## src/rtl/uart_tx_fifo.sv

```systemverilog
// Byte FIFO between the CPU write path and uart_tx. It queues up to DEPTH bytes and
// launches each one into the transmitter's en/data/busy handshake.
module uart_tx_fifo #(
  parameter int unsigned DEPTH  = 4,
  parameter int unsigned THRESH = 1,
  parameter int unsigned CW     = $clog2(DEPTH + 1)
) (
  input  logic          clk,
  input  logic          rstn,
  input  logic          push,
  input  logic [7:0]    push_data,
  input  logic          flush,
  input  logic          ovf_clr,
  output logic          tx_en,
  output logic [7:0]    tx_data,
  input  logic          tx_busy,
  output logic [CW-1:0] count,
  output logic          full,
  output logic          empty,
  output logic          overflow,
  output logic          irq_low,
  output logic          idle
);

  localparam int unsigned PW = $clog2(DEPTH);

  if (DEPTH < 2 || DEPTH > 16 || (DEPTH & (DEPTH - 1)) != 0) begin : g_bad_depth
    $error("uart_tx_fifo: DEPTH must be a power of two in 2..16");
  end
  if (THRESH >= DEPTH) begin : g_bad_thresh
    $error("uart_tx_fifo: THRESH must be below DEPTH");
  end

  typedef enum logic [1:0] {StIdle, StLaunch, StHold, StWait} state_e;

  state_e        state_q, state_d;
  logic [PW-1:0] wr_ptr_q, wr_ptr_d;
  logic [PW-1:0] rd_ptr_q, rd_ptr_d;
  logic [CW-1:0] count_q, count_d;
  logic          tx_en_q, tx_en_d;
  logic [7:0]    tx_data_q, tx_data_d;
  logic          overflow_q, overflow_d;
  logic [7:0]    mem_q [DEPTH];

  logic pop;
  logic push_ok;
  logic push_drop;

  always_comb begin
    // Flush suppresses both the pop and the push of the same cycle.
    pop       = (state_q == StIdle) && (count_q != '0) && !tx_busy && !flush;
    push_ok   = push && !flush && ((count_q < CW'(DEPTH)) || pop);
    push_drop = push && !flush && !push_ok;

    wr_ptr_d = wr_ptr_q;
    rd_ptr_d = rd_ptr_q;
    count_d  = count_q;
    if (flush) begin
      wr_ptr_d = '0;
      rd_ptr_d = '0;
      count_d  = '0;
    end else begin
      if (push_ok) wr_ptr_d = wr_ptr_q + PW'(1);
      if (pop)     rd_ptr_d = rd_ptr_q + PW'(1);
      if (push_ok && !pop) begin
        count_d = count_q + CW'(1);
      end else if (pop && !push_ok) begin
        count_d = count_q - CW'(1);
      end
    end

    if (push_drop) begin
      overflow_d = 1'b1;
    end else if (ovf_clr) begin
      overflow_d = 1'b0;
    end else begin
      overflow_d = overflow_q;
    end

    tx_en_d   = pop;
    tx_data_d = pop ? mem_q[rd_ptr_q] : tx_data_q;

    state_d = state_q;
    unique case (state_q)
      StIdle:   if (pop) state_d = StLaunch;
      StLaunch: state_d = StHold;
      // tx_busy only rises the cycle after tx_en, so HOLD skips looking at it.
      StHold:   state_d = StWait;
      StWait:   if (!tx_busy) state_d = StIdle;
      default:  state_d = StIdle;
    endcase
  end

  always_ff @(posedge clk or negedge rstn) begin
    if (!rstn) begin
      state_q    <= StIdle;
      wr_ptr_q   <= '0;
      rd_ptr_q   <= '0;
      count_q    <= '0;
      tx_en_q    <= 1'b0;
      tx_data_q  <= '0;
      overflow_q <= 1'b0;
    end else begin
      state_q    <= state_d;
      wr_ptr_q   <= wr_ptr_d;
      rd_ptr_q   <= rd_ptr_d;
      count_q    <= count_d;
      tx_en_q    <= tx_en_d;
      tx_data_q  <= tx_data_d;
      overflow_q <= overflow_d;
    end
  end

  // Storage array carries no reset; count gates every read.
  always_ff @(posedge clk) begin
    if (push_ok) mem_q[wr_ptr_q] <= push_data;
  end

  always_comb begin
    tx_en    = tx_en_q;
    tx_data  = tx_data_q;
    count    = count_q;
    overflow = overflow_q;
    full     = (count_q == CW'(DEPTH));
    empty    = (count_q == '0);
    irq_low  = (count_q <= CW'(THRESH));
    idle     = empty && (state_q == StIdle) && !tx_busy;
  end

endmodule

```

## config.mk

```make
export PLATFORM = asap7
export DESIGN_NAME = uart_tx_fifo
export DESIGN_NICKNAME = d
export VERILOG_FILES = /design/src/rtl/uart_tx_fifo.sv
export SDC_FILE = /design/constraint.sdc
export NUM_CORES = 1
export LEC_CHECK = 0
export BUFFER_PORTS_ARGS = -buffer_cell BUFx2_ASAP7_75t_R
export CAP_MARGIN = 40
export CELL_PAD_IN_SITES_DETAIL_PLACEMENT = 0
export CELL_PAD_IN_SITES_GLOBAL_PLACEMENT = 1
export CORE_MARGIN = 0.75
export CORE_UTILIZATION = 50
export CORNER = WC
export DETAILED_ROUTE_END_ITERATION = 10
export PLACE_DENSITY_LB_ADDON = 0.25
export SYNTH_ARGS = -nofsm -noshare
export SYNTH_HDL_FRONTEND = slang
export SYNTH_SLANG_ARGS = --single-unit
```

## constraint.sdc

```tcl
# times in ps, capacitances in fF
create_clock -name clk -period 610 [get_ports clk]
set_clock_uncertainty 15 [all_clocks]
set_input_delay 61 -clock clk [delete_from_list [all_inputs] [get_ports clk]]
set_output_delay 61 -clock clk [all_outputs]
set_load 1 [all_outputs]
```

==> key figures, run 1 <==
Cells and area
  • Antenna diodes: 0
  • Final nets: 349
  • Area Overhead vs Synth: 11.7%
  • Fill cells: 425
  • Layout cell share with drive strength beyond 1: 29.5%
  • Non-Filler Instances: 398
  • Most common cell after layout, fill and taps aside: INVx1
  • Most frequent cells in the layout: INVx1 (50), BUFx2 (48), AND4x1 (34)

CTS
  • Post-CTS repair timing setup buffer count: 0
  • Num CTS Buffers: 5
  • Post_cts resized: 0
  • CTS root buf: BUFx2
  • Clock Tree Buf Depth: 2
  • Num Clock Sinks: 51
  • Worst-path clk slew: 71 ps
  • TritonCTS clock tree: built
  • # hold bufs at CTS: 6
  • Clock latency on the worst-skew pair: 86 ps
  • H-tree levels: 2

Worst setup path
  • Buffers & Inverters on Critical Path: 1
  • WS Path Type: flip-flop to flip-flop
  • Slowest stage delay, CP: 141 ps
  • Crit-path max FO: 20
  • Slowest-stage cell, CP: DFFASRHQNx1
  • Required time worst endpoint: 659 ps
  • Worst setup EP type: flip-flop
  • Family with the most delay on the worst path: flip-flops
  • WP data arrival: 538 ps
  • CP cell instances: NAND2x2, OAI21x1, BUFx2, AND4x1, AO21x1
  • Critical path launch point type: flip-flop

Die
  • Die Height: 10.2 um
  • Die ar.: 103 um^2
  • Io pins: 31
  • FP Rows: 31
  • Initial Util: 52.0%
  • Die width: 10.2 um
  • Core area: 72.3 um^2

Power
  • IR Drop Worst-Case VDD: 1.36 mV
  • Total power draw: 0.216 mW
  • Pwr/cell area: 5140 nW/um^2
  • Lkg Pwr: 439 nW

STA
  • Setup TNS: 0 ps
  • Post-layout min period: 489 ps
  • Worst slew margin: 30.8%
  • Tcrit/Tclk final: 80.2%
  • RSZ-0062 raised after global routing: no
  • Achievable frequency: 2.04 GHz
  • Pins Over Slew Limit: 0
  • Worst Tran Pin Value: 221 ps
  • # setup viols final: 0
  • Hold Vio Cnt, Final: 0

Run status
  • Status: finished, final reports clean

Global route
  • Overall Global Routing Usage: 8.53%
  • GRT Residual Overflow: 0
  • Vias in the first global route: 2387
  • First-pass GRT wire length: 1100 um
  • Largest net degree at the start of global routing: 40

Synthesis
  • Count of different cell masters after synthesis: 32
  • Syn_area_per_cell: 0.131 um^2
  • Async S/R FF share, synth: 37.3%
  • #FFs+latches synth: 51
  • Ys flop type: DFFHQNx1
  • Yosys warns: 1
  • Sequential share of the synthesized area: 44.0%
  • Mapped Area: 37.6 um^2
  • Synth Instances: 287

Place
  • Placed cells: 381
  • PortBufs: 30
  • Detailed placement HPWL: 470 um
  • Placer congestion estimate: 0.541

Detailed routing
  • Initial DRC Count: 59
  • WL final: 696 um
  • Post-route ant nets: 0
  • DR vias: 2678
  • Drt drc: 0
  • Via density: 6.73
  • First-pass iteration count of the detailed router: 3
  • Avg WL per Cell: 1.75 um

Worst hold path
  • Hold Crit Class: input pin to flip-flop

Run
  • Max cap viols: 0
[state kept, by name, indices dropped and copies added, names as in the netlist]
| name | cells |
|---|---|
| overflow | 1 |
| state_q | 2 |
| tx_data | 8 |
| rd_ptr_q | 2 |
| count | 3 |
| wr_ptr_q | 2 |
| mem_q | 32 |
| tx_en | 1 |
[worst min-delay path, cell delays in order]
cell and delay [ps]:
BUFx2 28, AND4x1 24, AO21x1 26
[stage by stage]
step / hold slack, ps / worst slack (ps) / util (%) / area, um^2
finish: 4.24 / 121 / 58.1 / 42.0
detailed placement: 65.1 / 139 / 56.1 / 40.6
floorplan: 17.8 / 214 / - / 38.4
CTS: 0.166 / 125 / 57.8 / 41.8
global route: 0.135 / 102 / 58.1 / 42.0
global placement: 64.5 / 147 / 56.1 / 40.6
[worst paths after layout]
check                        startpoint           to  slack [ps]  depth (start not counted)
setup / recovery             state_q[1]  mem_q[0][1]         121                          5
hold / removal             push_data[3]  mem_q[3][3]           4                          3
setup reg to reg             state_q[1]  mem_q[0][1]         121                          5
hold reg to reg             mem_q[1][5]  mem_q[1][5]          64                          1
max in group asynchronous          rstn  rd_ptr_q[0]         530                          3
min in group asynchronous          rstn  wr_ptr_q[0]          10                          3
[Yosys cell counts (2+ instances only)]
master,n,share of area [%]
BUFx6f,7,2.7
INVx1,50,5.8
OR3x1,12,2.8
AND2x2,8,1.9
AO21x2,5,1.4
AND3x1,5,1.2
BUFx2,8,1.6
OA211x2,19,5.9
NAND2x1,17,4.0
AND5x1,2,0.62
OAI21x1,5,1.6
AND4x1,34,9.2
BUFx3,3,0.70
AOI21x1,5,1.6
NOR2x1,2,0.47
OA21x2,10,2.7
NAND3x1,4,1.7
DFFHQNx1,32,25
OR2x2,2,0.47
DFFASRHQNx1,19,19
AO21x1,27,6.3
[layer usage]
layer | part of all wire, % | routed length, um | global-route usage [%] | vias to the layer above
M7 | 0 | 0 | 0 | -
M6 | 0 | 0 | 0 | 0
M5 | 2.7 | 19 | 2.06 | 0
M4 | 6.3 | 44 | 2.42 | 26
M3 | 48 | 335 | 17.0 | 127
M2 | 43 | 296 | 20.1 | 1465
M1 | - | - | - | 1060
[area by class of cell]
class	count	area (um^2)	area share, %
sequential	51	16.5	39.4
timing repair buffer	42	3.06	7.29
multi-input combinational	164	16.7	39.8
inverter	52	2.33	5.56
tie	19	0.831	1.98
tap	62	1.81	4.31
clock buffer	8	0.729	1.74
[power breakdown]
group          total, mW  switching [mW]  internal [mW]
logic             0.0623          0.0285         0.0335
clock network     0.0385          0.0240         0.0145
registers          0.115          0.0118          0.103
[kinds of logic after synthesis]
group                     Yosys count  share of synthesized area, %
AOI/OAI and AO/OA                  74                          20.6
and+or+nand+nor                    89                          23.4
xor gates and xnor gates            1                         0.427
DFF                                51                          44.0
other                               1                         0.116
buffers and inverters              71                          11.5
No activity file was read; power rests on OpenSTA's default activity.
==> inputs of run 2 (changes only) <==
--- a/config.mk
+++ b/config.mk
@@ -10,7 +10,7 @@
 export CELL_PAD_IN_SITES_DETAIL_PLACEMENT = 0
 export CELL_PAD_IN_SITES_GLOBAL_PLACEMENT = 1
 export CORE_MARGIN = 0.75
-export CORE_UTILIZATION = 50
+export CORE_UTILIZATION = 42
 export CORNER = WC
 export DETAILED_ROUTE_END_ITERATION = 10
 export PLACE_DENSITY_LB_ADDON = 0.25
==> constraint.sdc (replaced) <==
# times in ps, capacitances in fF
create_clock -name clk -period 400 [get_ports clk]
set_clock_uncertainty 15 [all_clocks]
set_input_delay 40 -clock clk [delete_from_list [all_inputs] [get_ports clk]]
set_output_delay 40 -clock clk [all_outputs]
set_load 1 [all_outputs]
==> run 2 against run 1 <==
Against the previous run:
- largest cell class unchanged
- clock power up 42%
- global-route usage down 0.88 points
- total power rose by 55%
==> key figures, run 2 (synthesis gave the netlist of run 1 again) <==
STA
  • Hold Vio Cnt, Final: 0 (unchanged)
  • Min Hold Slack: 5.39 ps (was 4.24 ps)
  • Worst setup margin: 2.27 ps (was 121 ps)
  • Post-layout min period: 398 ps
  • Pins Over Slew Limit: 0 (unchanged)
  • RSZ-0062 raised after global routing: yes (was no)
  • Achievable frequency: 2.51 GHz
  • Worst slew margin: 60.0% (was 30.8%)
  • # setup viols final: 0 (unchanged)
  • Worst Tran Pin Value: 128 ps (was 221 ps)
  • Setup TNS: 0 ps (unchanged)
  • Tcrit/Tclk final: 99.4%

Cells and area
  • Final Core Density: 51.9% (was 58.1%)
  • Antenna diodes: 0 (unchanged)
  • Max reg flops: 32 (unchanged)
  • Most common cell after layout, fill and taps aside: BUFx2 (was INVx1)
  • Non-Filler Instances: 435 (was 398)
  • Final Instance Area: 45.0 um^2 (was 42.0 um^2)
  • Area Overhead vs Synth: 19.7% (was 11.7%)
  • Most frequent cells in the layout: BUFx2 (70), INVx1 (50), AND4x1 (34) (was INVx1 (50), BUFx2 (48), AND4x1 (34))
  • Layout cell share with drive strength beyond 1: 36.5% (was 29.5%)
  • Final nets: 380 (was 349)
  • Top reg by flops: mem_q (unchanged)
  • Fill cells: 505 (was 425)

Place
  • Placed Area: 42.1 um^2 (was 40.6 um^2)
  • Pre-CTS WS: 13.4 ps (was 139 ps)
  • Placer congestion estimate: 0.529 (was 0.541)
  • Detailed placement HPWL: 527 um (was 470 um)
  • Placed cells: 403 (was 381)
  • PortBufs: 30 (unchanged)

Global route
  • GRT Residual Overflow: 0 (unchanged)
  • Largest net degree at the start of global routing: 34 (was 40)
  • First-pass GRT wire length: 1200 um (was 1100 um)
  • Overall Global Routing Usage: 7.65% (was 8.53%)
  • Vias in the first global route: 2588 (was 2387)

Die
  • Die Height: 11.0 um (was 10.2 um)
  • Die ar.: 120 um^2 (was 103 um^2)
  • Io pins: 31 (unchanged)
  • Die width: 11.0 um (was 10.2 um)
  • Initial Util: 43.3% (was 52.0%)
  • Core area: 86.8 um^2 (was 72.3 um^2)
  • FP Rows: 34 (was 31)

Worst setup path
  • Required time worst endpoint: 345 ps (was 659 ps)
  • Critical path launch point type: flip-flop (unchanged)
  • WP data arrival: 343 ps (was 538 ps)
  • Crit-path max FO: 3 (was 20)
  • WS Path Type: flip-flop to output pin (was flip-flop to flip-flop)
  • Worst setup EP type: output pin (was flip-flop)

Detailed routing
  • First-pass iteration count of the detailed router: 3 (unchanged)
  • Initial DRC Count: 71 (was 59)
  • Via density: 6.30 (was 6.73)
  • WL final: 731 um (was 696 um)
  • Avg WL per Cell: 1.68 um (was 1.75 um)
  • Post-route ant nets: 0 (unchanged)
  • Drt drc: 0 (unchanged)
  • DR vias: 2740 (was 2678)

Power
  • Lkg Pwr: 488 nW (was 439 nW)
  • Seq pwr share: 51.3% (was 53.3%)
  • Total power draw: 0.335 mW (was 0.216 mW)
  • Int Power: 0.232 mW (was 0.151 mW)
  • IR Drop Worst-Case VDD: 2.12 mV (was 1.36 mV)
  • Combinational share of power: 32.4% (was 28.9%)
  • Net Sw Frac: 30.5% (was 29.8%)
  • Clock share of power: 16.3% (was 17.8%)
  • NetSw: 0.102 mW (was 0.0643 mW)
  • Pwr/cell area: 7440 nW/um^2 (was 5140 nW/um^2)

CTS
  • CTS root buf: BUFx2 (unchanged)
  • Num CTS Buffers: 5 (unchanged)
  • Clock Tree Buf Depth: 2 (unchanged)
  • Worst-path clk slew: 67 ps (was 71 ps)
  • H-tree levels: 2 (unchanged)
  • Num Clock Sinks: 51 (unchanged)
  • TritonCTS clock tree: built (unchanged)
  • Clock latency on the worst-skew pair: 87 ps (was 86 ps)

Run status
  • Status: finished, final reports clean (unchanged)

Worst hold path
  • Hold Crit Class: input pin to flip-flop (unchanged)

Run
  • Max cap viols: 0 (unchanged)
[run 2: cell types whose count changed in the layout (fill, tap and decap cells not counted)]
cell | before | now
INVx3 | 0 | 1
BUFx2 | 48 | 70
OR3x1 | 12 | 11
BUFx6f | 0 | 1
NAND3x2 | 0 | 3
INVx5 | 0 | 1
BUFx5 | 0 | 1
BUFx3 | 0 | 7
NAND3x1 | 4 | 1
BUFx8 | 1 | 0
INVx2 | 1 | 0
OR3x2 | 0 | 1
[run 2: repair_timing]
item | in CTS | in global routing
endpoints found under the hold margin | 55 | 1
setup buffers | 6 | 0
hold buffers | 18 | 1
endpoints found under the setup margin | 2 | 22
pin swaps | 1 | 1
gates resized for setup | 7 | 5
[run 2: final cells by class]
| class | count | area [um^2] | share of cell area, % |
|---|---|---|---|
| sequential | 51 | 16.5 | 36.7 |
| timing repair buffer | 73 | 5.54 | 12.3 |
| clock buffer | 7 | 0.554 | 1.23 |
| tie | 19 | 0.831 | 1.85 |
| multi-input combinational | 164 | 17.1 | 38.0 |
| inverter | 52 | 2.35 | 5.22 |
| tap | 68 | 1.98 | 4.41 |
| clock inverter | 1 | 0.102 | 0.227 |
[run 2: worst paths after layout]
check | slack (ps) | depth (start not counted) | startpoint | to
max | 2 | 4 | count[2] | idle
min | 5 | 4 | push | wr_ptr_q[0]
max reg2reg | 17 | 6 | count[2] | mem_q[3][5]
min reg2reg | 64 | 1 | mem_q[1][5] | mem_q[1][5]
max in group asynchronous | 316 | 4 | rstn | tx_data[0]
min in group asynchronous | 10 | 4 | rstn | count[0]
[run 2: metal layers]
| layer | wire (um) | GRT usage, % | vias up |
|---|---|---|---|
| M1 | - | - | 1119 |
| M6 | 0 | 0 | 0 |
| M4 | 44 | 1.93 | 24 |
| M3 | 351 | 14.9 | 109 |
| M5 | 13 | 1.59 | 0 |
| M7 | 0 | 0 | - |
| M2 | 320 | 18.8 | 1488 |
[run 2: power by group through the flow]
stage / Clock, mW / Combinational [mW] / Sequential (mW)
after floorplan: 0 / 0.0754 / 0.177
after global placement: 0 / 0.103 / 0.176
after detailed placement: 0 / 0.103 / 0.176
after CTS: 0.0555 / 0.109 / 0.172
after global routing: 0.0586 / 0.115 / 0.174
final: 0.0546 / 0.109 / 0.172
[run 2: worst max-delay path, stage by stage, from the launching register on]
cell and delay (ps):
DFFASRHQNx1 110, AND3x1 47, BUFx3 29, AND4x1 44
BUFx3 27
==> inputs of run 3 (changes only) <==
==> constraint.sdc (replaced) <==
# times in ps, capacitances in fF
create_clock -name clk -period 400 [get_ports clk]
set_clock_uncertainty 15 [all_clocks]
set_input_delay 40 -clock clk [delete_from_list [all_inputs] [get_ports clk]]
set_output_delay 40 -clock clk [all_outputs]
set_load 2 [all_outputs]
==> run 3 against run 2 <==
Against the previous run:
- the run now ends with negative setup slack unresolved
- via count fell by 0.26%
- clock power is essentially flat
- combinational power up 5%
- hold slack got worse by 1.1 ps
==> key figures, run 3 (synthesis gave the netlist of run 1 again) <==
Cells and area
  • Antenna diodes: 0 (unchanged)
  • Most frequent cells in the layout: BUFx2 (69), INVx1 (50), AND4x1 (34) (was BUFx2 (70), INVx1 (50), AND4x1 (34))
  • Fill cells: 503 (was 505)
  • Area Overhead vs Synth: 19.9% (was 19.7%)
  • Final nets: 380 (unchanged)
  • Max reg flops: 32 (unchanged)
  • Layout cell share with drive strength beyond 1: 36.5% (unchanged)
  • Final Core Density: 51.9% (about the same)
  • Top reg by flops: mem_q (unchanged)
  • Most common cell after layout, fill and taps aside: BUFx2 (unchanged)

Die
  • Io pins: 31 (unchanged)
  • Die Height: 11.0 um (unchanged)
  • Initial Util: 43.3% (unchanged)
  • Core area: 86.8 um^2 (unchanged)
  • Die ar.: 120 um^2 (unchanged)
  • FP Rows: 34 (unchanged)
  • Die width: 11.0 um (unchanged)

CTS
  • Num Clock Sinks: 51 (unchanged)
  • Worst-path clk slew: 76 ps (was 67 ps)
  • Clock Tree Buf Depth: 2 (unchanged)
  • Num CTS Buffers: 5 (unchanged)
  • CTS root buf: BUFx2 (unchanged)
  • H-tree levels: 2 (unchanged)
  • TritonCTS clock tree: built (unchanged)
  • Clock latency on the worst-skew pair: 89 ps (was 87 ps)

STA
  • Worst slew margin: 58.5% (was 60.0%)
  • Post-layout min period: 401 ps (was 398 ps)
  • Worst Tran Pin Value: 133 ps (was 128 ps)
  • Tcrit/Tclk final: 100% (was 99.4%)
  • RSZ-0062 raised after global routing: yes (unchanged)
  • Setup TNS: -1.45 ps (was 0 ps)
  • # setup viols final: 1 (was 0)
  • Pins Over Slew Limit: 0 (unchanged)
  • Achievable frequency: 2.49 GHz (was 2.51 GHz)
  • Worst setup margin: -1.45 ps (was 2.27 ps)
  • Hold Vio Cnt, Final: 0 (unchanged)

Power
  • Total power draw: 0.340 mW (was 0.335 mW)
  • IR Drop Worst-Case VDD: 2.20 mV (was 2.12 mV)
  • Pwr/cell area: 7550 nW/um^2 (was 7440 nW/um^2)
  • Lkg Pwr: 490 nW (was 488 nW)

Place
  • Placer congestion estimate: 0.529 (unchanged)
  • Detailed placement HPWL: 527 um (unchanged)
  • PortBufs: 30 (unchanged)

Worst setup path
  • WS Path Type: flip-flop to output pin (unchanged)
  • Required time worst endpoint: 345 ps (about the same)
  • Worst setup EP type: output pin (unchanged)
  • Crit-path max FO: 3 (unchanged)
  • Critical path launch point type: flip-flop (unchanged)
  • R2R Setup Slk: 15 ps (was 17 ps)
  • WP data arrival: 346 ps (was 343 ps)

Detailed routing
  • Post-route ant nets: 0 (unchanged)
  • Initial DRC Count: 63 (was 71)
  • Drt drc: 0 (unchanged)
  • WL final: 733 um (was 731 um)
  • First-pass iteration count of the detailed router: 3 (unchanged)
  • Avg WL per Cell: 1.69 um (was 1.68 um)
  • Via density: 6.28 (was 6.30)
  • DR vias: 2733 (was 2740)

Run status
  • Status: finished, violations left (was finished, final reports clean)
  • Failing checks: negative setup slack

Global route
  • Vias in the first global route: 2588 (unchanged)
  • First-pass GRT wire length: 1200 um (unchanged)
  • GRT Residual Overflow: 0 (unchanged)
  • Largest net degree at the start of global routing: 34 (unchanged)
  • Overall Global Routing Usage: 7.65% (unchanged)

Run
  • Max cap viols: 0 (unchanged)

Worst hold path
  • Hold Crit Class: input pin to flip-flop (unchanged)
==> run 3: changes by cell type in the layout (fill, tap and decap cells not counted) <==
cell    previous run  this run
BUFx6f             1         2
BUFx2             70        69
==> run 3: layout make-up <==
cell class / count / area [um^2] / share of cell area (%)
multi-input combinational: 164 / 17.1 / 37.9
sequential: 51 / 16.5 / 36.7
timing repair buffer: 73 / 5.61 / 12.5
inverter: 52 / 2.35 / 5.21
tap: 68 / 1.98 / 4.40
tie: 19 / 0.831 / 1.84
clock buffer: 7 / 0.554 / 1.23
clock inverter: 1 / 0.102 / 0.226
==> run 3: path summary, 6_finish.rpt <==
check | from | depth (start not counted) | to
setup / recovery | count[2] | 4 | idle
hold / removal | push_data[4] | 4 | mem_q[0][4]
setup reg to reg | count[2] | 6 | mem_q[1][6]
hold reg to reg | mem_q[1][5] | 1 | mem_q[1][5]
max in group asynchronous | rstn | 4 | tx_data[0]
min in group asynchronous | rstn | 4 | count[0]
==> run 3: per-stage QoR <==
stage | hold slack [ps] | instances | setup slack (ps) | area [um^2]
after floorplan | -3.25 | 305 | 3.70 | 38.4
after global placement | 50.8 | 403 | 19.3 | 42.1
after detailed placement | 51.7 | 403 | 13.4 | 42.1
after CTS | 1.31 | 435 | -3.23 | 44.9
after global routing | 0.705 | 435 | -17.2 | 45.1
final | 4.32 | 435 | -1.45 | 45.1
==> run 3: per-layer routing <==
metal	wire (um)	track usage, %
M7	0	0
M6	0	0
M5	13	1.59
M4	41	1.93
M3	351	14.9
M2	327	18.8
==> run 3: critical path, cell delays in order, from the launching register on <==
cell and delay [ps]:
DFFASRHQNx1 110, AND3x1 48, BUFx3 30, AND4x1 44, BUFx3 29
==> run 3: timing repair <==
action | 4_1_cts | 5_1_grt
hold buffers | 18 | 1
pin swaps | 1 | 1
resized for setup | 8 | 6
setup endpoints to repair | 2 | 22
endpoints found under the hold margin | 55 | 1
setup buffers | 6 | 0
==> run 3: report_power, final <==
group          internal (mW)  leakage (nW)  total (mW)  switching (mW)
Combinational         0.0586           348       0.114          0.0548
Sequential             0.157           133       0.172          0.0144
Clock                 0.0170          9.31      0.0547          0.0377
Total                  0.233           490       0.340           0.107
